[src/rtl/param_updown_counter.sv]
// ============================================================================
// Module      : param_updown_counter
// Description : Parametrised up/down counter with programmable top, wrap or
//               saturate mode, enable prescaler, terminal-count and compare
//               pulses, and sticky overflow/underflow flags.
// Revision    : 1.0 - initial release
// ============================================================================
`default_nettype none

module param_updown_counter #(
  parameter int WIDTH = 16,
  parameter int PSC_W = 8
) (
  input  logic             i_sysclk,
  input  logic             i_sysrst,
  input  logic             i_ld,
  input  logic [WIDTH-1:0] i_ld_data,
  input  logic             i_clr,
  input  logic             i_cnt_en,
  input  logic             i_dir,
  input  logic             i_mode,
  input  logic [WIDTH-1:0] i_top,
  input  logic [WIDTH-1:0] i_cmp,
  input  logic [PSC_W-1:0] i_psc,
  input  logic             i_flg_clr,
  output logic [WIDTH-1:0] o_cnt,
  output logic             o_tc,
  output logic             o_ovf_flg,
  output logic             o_unf_flg,
  output logic             o_cmp_hit
);

  localparam logic [WIDTH-1:0] c_CNT_ZERO = '0;
  localparam logic [WIDTH-1:0] c_CNT_ONE  = {{(WIDTH-1){1'b0}}, 1'b1};
  localparam logic [PSC_W-1:0] c_PSC_ZERO = '0;
  localparam logic [PSC_W-1:0] c_PSC_ONE  = {{(PSC_W-1){1'b0}}, 1'b1};

  logic [WIDTH-1:0] r_cnt_q;
  logic [WIDTH-1:0] w_cnt_d;
  logic [PSC_W-1:0] r_psc_q;
  logic [PSC_W-1:0] w_psc_d;
  logic             r_tc_q;
  logic             w_tc_d;
  logic             r_hit_q;
  logic             w_hit_d;
  logic             r_ovf_q;
  logic             w_ovf_d;
  logic             r_unf_q;
  logic             w_unf_d;

  logic             w_adv;
  logic             w_tick;
  logic             w_up_bnd;
  logic             w_dn_bnd;
  logic             w_ovf_set;
  logic             w_unf_set;

  // Prescaler advances only on enabled cycles not claimed by load/clear.
  // Using >= makes a lowered i_psc tick on the very next enabled cycle.
  assign w_adv    = i_cnt_en & ~i_ld & ~i_clr;
  assign w_tick   = w_adv & (r_psc_q >= i_psc);
  assign w_up_bnd = (r_cnt_q >= i_top);
  assign w_dn_bnd = (r_cnt_q == c_CNT_ZERO);

  always_comb begin
    w_cnt_d   = r_cnt_q;
    w_psc_d   = r_psc_q;
    w_tc_d    = 1'b0;
    w_ovf_set = 1'b0;
    w_unf_set = 1'b0;
    if (i_ld) begin
      w_cnt_d = i_ld_data;
      w_psc_d = c_PSC_ZERO;
    end else if (i_clr) begin
      w_cnt_d = c_CNT_ZERO;
      w_psc_d = c_PSC_ZERO;
    end else if (w_adv) begin
      w_psc_d = w_tick ? c_PSC_ZERO : (r_psc_q + c_PSC_ONE);
      if (w_tick) begin
        if (i_dir) begin
          if (w_up_bnd) begin
            w_cnt_d   = i_mode ? i_top : c_CNT_ZERO;
            w_tc_d    = 1'b1;
            w_ovf_set = 1'b1;
          end else begin
            w_cnt_d = r_cnt_q + c_CNT_ONE;
          end
        end else begin
          if (w_dn_bnd) begin
            w_cnt_d   = i_mode ? c_CNT_ZERO : i_top;
            w_tc_d    = 1'b1;
            w_unf_set = 1'b1;
          end else begin
            w_cnt_d = r_cnt_q - c_CNT_ONE;
          end
        end
      end
    end
  end

  // A flag set in the same cycle as i_flg_clr takes precedence.
  assign w_hit_d = w_tick & (w_cnt_d == i_cmp);
  assign w_ovf_d = w_ovf_set | (r_ovf_q & ~i_flg_clr);
  assign w_unf_d = w_unf_set | (r_unf_q & ~i_flg_clr);

  always_ff @(posedge i_sysclk) begin
    if (i_sysrst) begin
      r_cnt_q <= c_CNT_ZERO;
      r_psc_q <= c_PSC_ZERO;
      r_tc_q  <= 1'b0;
      r_hit_q <= 1'b0;
      r_ovf_q <= 1'b0;
      r_unf_q <= 1'b0;
    end else begin
      r_cnt_q <= w_cnt_d;
      r_psc_q <= w_psc_d;
      r_tc_q  <= w_tc_d;
      r_hit_q <= w_hit_d;
      r_ovf_q <= w_ovf_d;
      r_unf_q <= w_unf_d;
    end
  end

  assign o_cnt     = r_cnt_q;
  assign o_tc      = r_tc_q;
  assign o_cmp_hit = r_hit_q;
  assign o_ovf_flg = r_ovf_q;
  assign o_unf_flg = r_unf_q;

endmodule

`default_nettype wire

[config.mk]
export PLATFORM = ihp-sg13g2
export DESIGN_NAME = param_updown_counter
export DESIGN_NICKNAME = d
export VERILOG_FILES = /design/src/rtl/param_updown_counter.sv
export SDC_FILE = /design/constraint.sdc
export NUM_CORES = 1
export LEC_CHECK = 0
export ABC_AREA = 1
export BUFFER_PORTS_ARGS = -buffer_cell sg13g2_buf_4
export CAP_MARGIN = 10
export CORE_MARGIN = 25
export CORE_UTILIZATION = 40
export CTS_BUF_LIST = sg13g2_buf_8
export DETAILED_ROUTE_END_ITERATION = 16
export GPL_TIMING_DRIVEN = 0
export PLACE_DENSITY = 0.71
export SYNTH_ARGS = -nofsm -noshare
export SYNTH_HDL_FRONTEND = slang
export SYNTH_SLANG_ARGS = --single-unit
[constraint.sdc]
create_clock -name i_sysclk -period 2.7 [get_ports i_sysclk]
set_input_delay 0.27 -clock i_sysclk [delete_from_list [all_inputs] [get_ports i_sysclk]]
set_output_delay 0.27 -clock i_sysclk [all_outputs]
set_load 0.02 [all_outputs]
==> flow_summary.yaml, run 1 <==
clock_network:
  clkTransAtPathRegs_ns: 0.03
  cts_made_buffers: 5
  h-tree-depth: 2
  clk_latency_ns: 0.15
  cts_tree: "done"
  clock_sinks: 28
  root_buffer: "buf_8"
  clockBufferDepth: 2
critical_path:
  worstSetupPathType: "reg2reg"
  crit_path_cell_trace: "inv_2 -> buf_4 -> nand4_1 -> buf_2 -> nor3_2 -> nand4_1 -> buf_2 -> nor3_2 -> nand3_1 -> nor2_2 -> nand2_2 -> buf_8 -> buf_2 -> nor2_2 -> o21ai_1 -> nand3_1 -> nand2_2 -> nand2b_2 -> nand3_1 -> nor2_2 -> nand2_2 -> nor3_2"
  end_kind: "flop"
  crit_family: "simple AND/OR/NAND/NOR gates"
  crit_fanout: 8
  cp_slowest_cell: "dfrbpq_2"
  required_ns: 2.72
  arrival_ns: 2.59
  slowest_delay_ns: 0.19
  path_buf_inv: 6
  cp-start-kind: "flop"
final_layout:
  synthToLayoutAreaGrowth_pct: 32.8
  seqCellArea_sq_um: 1380
  nets: 743
  nFillCells: 818
  multi_input_area_sq_um: 3710
  drive_above_1_share_pct: 21.1
  diodes: 0
synthesis:
  syn_area_sq_um: 5620
  synth-seq-cells: 28
  ys_seq_area_share_pct: 24.4
  avgSynthCellArea_sq_um: 10.8
  synth.distinct_cells: 31
  yosys_warnings: 1
  synthCells: 521
detailed_routing:
  drc: 0
  vias_per_cell: 5.88
  drtPass1Iterations: 4
  drt_iter0_markers: 327
  vias: 3983
  ant_nets: 0
  drt-total-wl_mm: 17.8
  wire_per_inst_um: 26.4
power:
  total_power_mw: 1.13
  power_density_nw_per_um2: 151
  p_leak_nw: 405
  worst_ir_drop_vdd_uv: 3630
timing:
  fanout_violations: 0
  finalHoldViolCount: 0
  tightest_slew_ns: 0.410
  setup_ws_ns: 0.128
  finalSetupTns_ns: 0
  max_freq_mhz: 389
  relSlewSlack_pct: 83.6
  setup_violations: 0
  slew_violations: 0
  fin_crit_sh_pct: 95.3
  skew_ns: 0.00316
  post-route-min-period_ns: 2.57
placement:
  preCtsSetupSlack_ns: -0.306
  place_congestion: 0.516
  dp_hpwl_mm: 14.5
  io_buffers: 80
floorplanning:
  core_area_sq_um: 13400
  dieArea_sq_um: 28400
  dieWidth_um: 169
  start_util_pct: 42.0
  design.portCount: 84
  rows: 30
  taps: 0
  die_h_um: 169
hold_path:
  hp-class: "in2reg"
grt:
  grt-ovfl-total: 0
  grt_pass1_wl_mm: 27.1
  grt_pass1_vias: 3863
  grt_max_degree: 9
  antenna_found_initial: 0
  grt_usage_pct: 8.46
job:
  cap_violations: 0
outcome:
  status: "complete, no violations"
==> cell usage after synthesis <==
cell type,count,area [sq um]
nand2_1,109,791
nor2_1,72,523
inv_1,56,305
a21oi_1,54,490
nand3_1,38,345
dfrbpq_1,28,1370
a22oi_1,26,282
nand2_2,20,218
o21ai_1,19,172
xnor2_1,17,247
buf_1,16,116
nand2b_1,10,90.7
nor2b_1,8,72.6
nor2_2,7,76.2
nand4_1,6,65.3
nor3_1,5,45.4
xor2_1,5,72.6
buf_8,3,70.8
inv_2,3,21.8
nor3_2,3,49.0
a221oi_1,2,29.0
and2_1,2,18.1
and3_1,2,25.4
buf_2,2,18.1
nor2b_2,2,25.4
buf_4,1,14.5
nand2b_2,1,14.5
nand3b_1,1,12.7
nor4_1,1,10.9
nor4_2,1,21.8
tiehi,1,7.26
==> final cells by class <==
cell class              count  area share [%]
clock buffers               5            1.58
inverters                  59            4.42
multi-input cells         411            49.7
repair buffers            124            20.2
plain buffers              22            2.94
flip-flops and latches     28            18.4
tie cells                  28            2.72
==> sequential cells by signal, indices dropped and copies added (netlist names) <==
name and cells:
o_cmp_hit 1, o_cnt 16, o_ovf_flg 1, o_tc 1, o_unf_flg 1, r_psc_q 8
==> logic make-up after synthesis <==
kind of cell / share of synthesized area, %
AOI/OAI and AO/OA: 17.3
DFF: 24.4
and+or+nand+nor: 42.8
xor gates and xnor gates: 5.68
buffers and inverters: 9.71
other: 0.129
==> placed cells by master (no fill, tap or decap), types with 25 or more instances in the layout <==
cell,Yosys,layout
nand2_1,109,106
buf_4,1,84
nor2_1,72,71
buf_1,16,54
inv_1,56,54
a21oi_1,54,54
nand3_1,38,38
tiehi,1,28
a22oi_1,26,26
dfrbpq_1,28,25
==> per-stage QoR <==
| step | instances | utilization, % | hold WS, ns | instance area [sq um] |
|---|---|---|---|---|
| 3_5_place_dp | 644 | 53.0 | 0.312 | 7100 |
| 2_1_floorplan | 548 | - | 0.280 | 5820 |
| 6_report | 677 | 55.8 | 0.288 | 7470 |
| 5_1_grt | 677 | 55.8 | 0.281 | 7470 |
| 4_1_cts | 677 | 55.5 | 0.274 | 7430 |
| 3_3_place_gp | 628 | 52.1 | 0.298 | 6980 |
==> metal layers <==
layer	share of wire [%]	routed length (um)	track usage (%)	up-vias
Metal5	0.20	36	0	-
Metal4	7.4	1310	0.569	4
Metal1	-	-	-	2002
Metal3	42	7570	12.7	187
Metal2	50	8930	21.7	1790
==> path summary, 6_finish.rpt <==
| path | start | end | slack, ns | depth (start not counted) |
|---|---|---|---|---|
| worst max-delay path | o_cnt[3]$_SDFF_PP0_ | o_cmp_hit$_SDFF_PP0_ | 0.13 | 22 |
| worst min-delay path | i_cnt_en | r_psc_q[5]$_SDFFE_PP0P_ | 0.29 | 2 |
| worst max register to register | o_cnt[3]$_SDFF_PP0_ | o_cmp_hit$_SDFF_PP0_ | 0.13 | 22 |
| worst min register to register | r_psc_q[1]$_SDFFE_PP0P_ | r_psc_q[1]$_SDFFE_PP0P_ | 0.33 | 2 |
==> power breakdown <==
group	switching, mW	internal, mW
registers	0.0105	0.574
clock network	0.109	0.137
logic	0.160	0.136
total	0.279	0.848
==> what timing repair did <==
item / 4_1_cts / 5_1_grt
pin swaps: 6 / 13
setup buffers: 28 / 10
hold buffers: 0 / 0
gates resized for setup: 4 / 11
gates cloned: 0 / 0
setup endpoints to repair: 1 / 4
Power figures use the tool's default switching activity.
==> run 2: changes to the inputs <==
- CORE_UTILIZATION: 40 -> 45
- PLACE_DENSITY: 0.71 -> 0.78
==> run 2 against run 1 <==
Net effect:
- clock skew is essentially flat
- routed wire length decreased by 4.4%
- final area fell by 0.36%
- critical path type unchanged
- largest power group unchanged
==> flow_summary.yaml, run 2 (synthesis results as in run 1) <==
outcome:
  status: "complete, no violations"
clock_network:
  cts_made_buffers: 5
  clk_latency_ns: 0.15
  h-tree-depth: 2
  root_buffer: "buf_8"
  clockBufferDepth: 2
  clock_sinks: 28
  clkTransAtPathRegs_ns: 0.03
  cts_tree: "done"
  holdBufCountCts: 0
floorplanning:
  core_area_sq_um: 12200
  dieWidth_um: 162
  dieArea_sq_um: 26200
  die_h_um: 162
  start_util_pct: 46.3
  rows: 29
  design.portCount: 84
  taps: 0
detailed_routing:
  drt-total-wl_mm: 17.1
  vias_per_cell: 5.88
  drt_iter0_markers: 339
  ant_nets: 0
  drc: 0
  drtPass1Iterations: 4
  metal2Wirelength_mm: 7.92
  wire_per_inst_um: 25.4
  vias: 3952
  dr_wl_metal4_mm: 1.39
  route.metal3.wl_mm: 7.70
power:
  seq_power_share_pct: 52.6
  p_sw_mw: 0.270
  worst_ir_drop_vdd_uv: 1870
  intPower_mw: 0.842
  p_leak_nw: 331
  power_density_nw_per_um2: 149
  clockPowerShare_pct: 21.8
  p_comb_share_pct: 25.6
  swShare_pct: 24.3
grt:
  antenna_found_initial: 0
  grt_pass1_wl_mm: 25.9
  grt_pass1_vias: 3835
  grt_max_degree: 9
  use_metal3_pct: 14.2
  grt_usage_pct: 8.79
  grt_use_metal2_pct: 21.2
  grt-ovfl-total: 0
  gr-max-usage-layer: "Metal2"
  use_metal4_pct: 0.590
critical_path:
  crit_fanout: 8
  crit_path_cell_trace: "buf_8 -> nor2_2 -> nand4_1 -> nor3_2 -> nand4_1 -> nor3_2 -> nand4_1 -> nor2_2 -> buf_8 -> buf_4 -> nand3_1 -> nand3_1 -> buf_1 -> nand2_2 -> nand2_2 -> nand2_2 -> nor2b_2 -> nand2_1 -> nor2b_2 -> nand2_2 -> nor3_2"
  path_common_cell: "nand2_2"
  crit_family: "simple AND/OR/NAND/NOR gates"
  required_ns: 2.71
  end_kind: "flop"
  slowest_delay_ns: 0.20
  cp_slowest_cell: "nand4_1"
  arrival_ns: 2.53
  cp-start-kind: "flop"
  worstSetupPathType: "reg2reg"
  path_buf_inv: 4
timing:
  finalHoldViolCount: 0
  post-route-min-period_ns: 2.51
  fanout_violations: 0
  tightest_slew_ns: 0.379
  fin_crit_sh_pct: 93.0
  slew_violations: 0
  max_freq_mhz: 398
  rsz0062_at_grt: "no"
  setup_violations: 0
  relSlewSlack_pct: 84.9
  skew_ns: 0.00345
job:
  cap_violations: 0
final_layout:
  nets: 738
  final_core_util_pct: 61.2
  final_cell_mix: "nand2_1, buf_4, nor2_1, inv_1, a21oi_1"
  finalNonFillerCells: 672
  multi_input_area_sq_um: 3730
  largest_register_ffs: 16
  seqCellArea_sq_um: 1380
  drive_above_1_share_pct: 21.4
  layout_commonest_cell: "nand2_1"
  nFillCells: 708
  synthToLayoutAreaGrowth_pct: 32.3
  diodes: 0
placement:
  dp.cells: 644
  place_congestion: 0.520
  dp_hpwl_mm: 14.1
  io_buffers: 80
hold_path:
  hp-class: "in2reg"
[run 2: cell types whose count changed in the layout (fill, tap and decap cells not counted), sizes merged]
cell / previous run / this run
buf: 151 / 146
[run 2: per-stage QoR]
step	total power, mW	setup TNS, ns	hold WS (ns)	setup slack, ns	cell area [sq um]
2_1_floorplan	0.739	0	0.280	0.539	5820
3_3_place_gp	0.845	0	0.299	0.0658	6980
3_5_place_dp	0.855	-0.264	0.311	-0.264	7100
4_1_cts	1.11	0	0.285	0.0141	7260
5_1_grt	1.16	0	0.293	0.0107	7440
6_report	1.11	0	0.295	0.188	7440
[run 2: metal layers]
metal   part of all wire (%)  vias up
Metal1                     -     1989
Metal2                    46     1724
Metal3                    45      233
Metal4                   8.2        6
Metal5                  0.28        -
[run 2: power groups by stage]
stage / Clock, mW / Combinational [mW] / Sequential [mW]
global route: 0.262 / 0.311 / 0.586
CTS: 0.249 / 0.273 / 0.584
global placement: 0 / 0.256 / 0.589
floorplan: 0 / 0.147 / 0.592
detailed placement: 0 / 0.266 / 0.589
finish: 0.242 / 0.285 / 0.585
[run 2: path summary, 6_finish.rpt]
| kind | slack, ns | cells past startpoint | startpoint | to |
|---|---|---|---|---|
| worst max-delay path | 0.19 | 21 | o_cnt[1]$_SDFF_PP0_ | o_cmp_hit$_SDFF_PP0_ |
| worst min-delay path | 0.30 | 2 | i_cnt_en | r_psc_q[5]$_SDFFE_PP0P_ |
| worst max register to register | 0.19 | 21 | o_cnt[1]$_SDFF_PP0_ | o_cmp_hit$_SDFF_PP0_ |
| worst min register to register | 0.32 | 2 | r_psc_q[1]$_SDFFE_PP0P_ | r_psc_q[1]$_SDFFE_PP0P_ |
[run 2: cell type report]
type,instances,area share (%)
multi-input cells,411,50.1
repair buffers,119,19.7
flip-flops and latches,28,18.5
inverters,59,4.44
plain buffers,22,2.95
tie cells,28,2.73
clock buffers,5,1.58
[run 2: repair_timing]
action	in CTS	in global routing
setup buffers	6	17
resized for setup	1	18
pin swaps	6	16
endpoints found under the setup margin	1	1
endpoints found under the hold margin	0	0
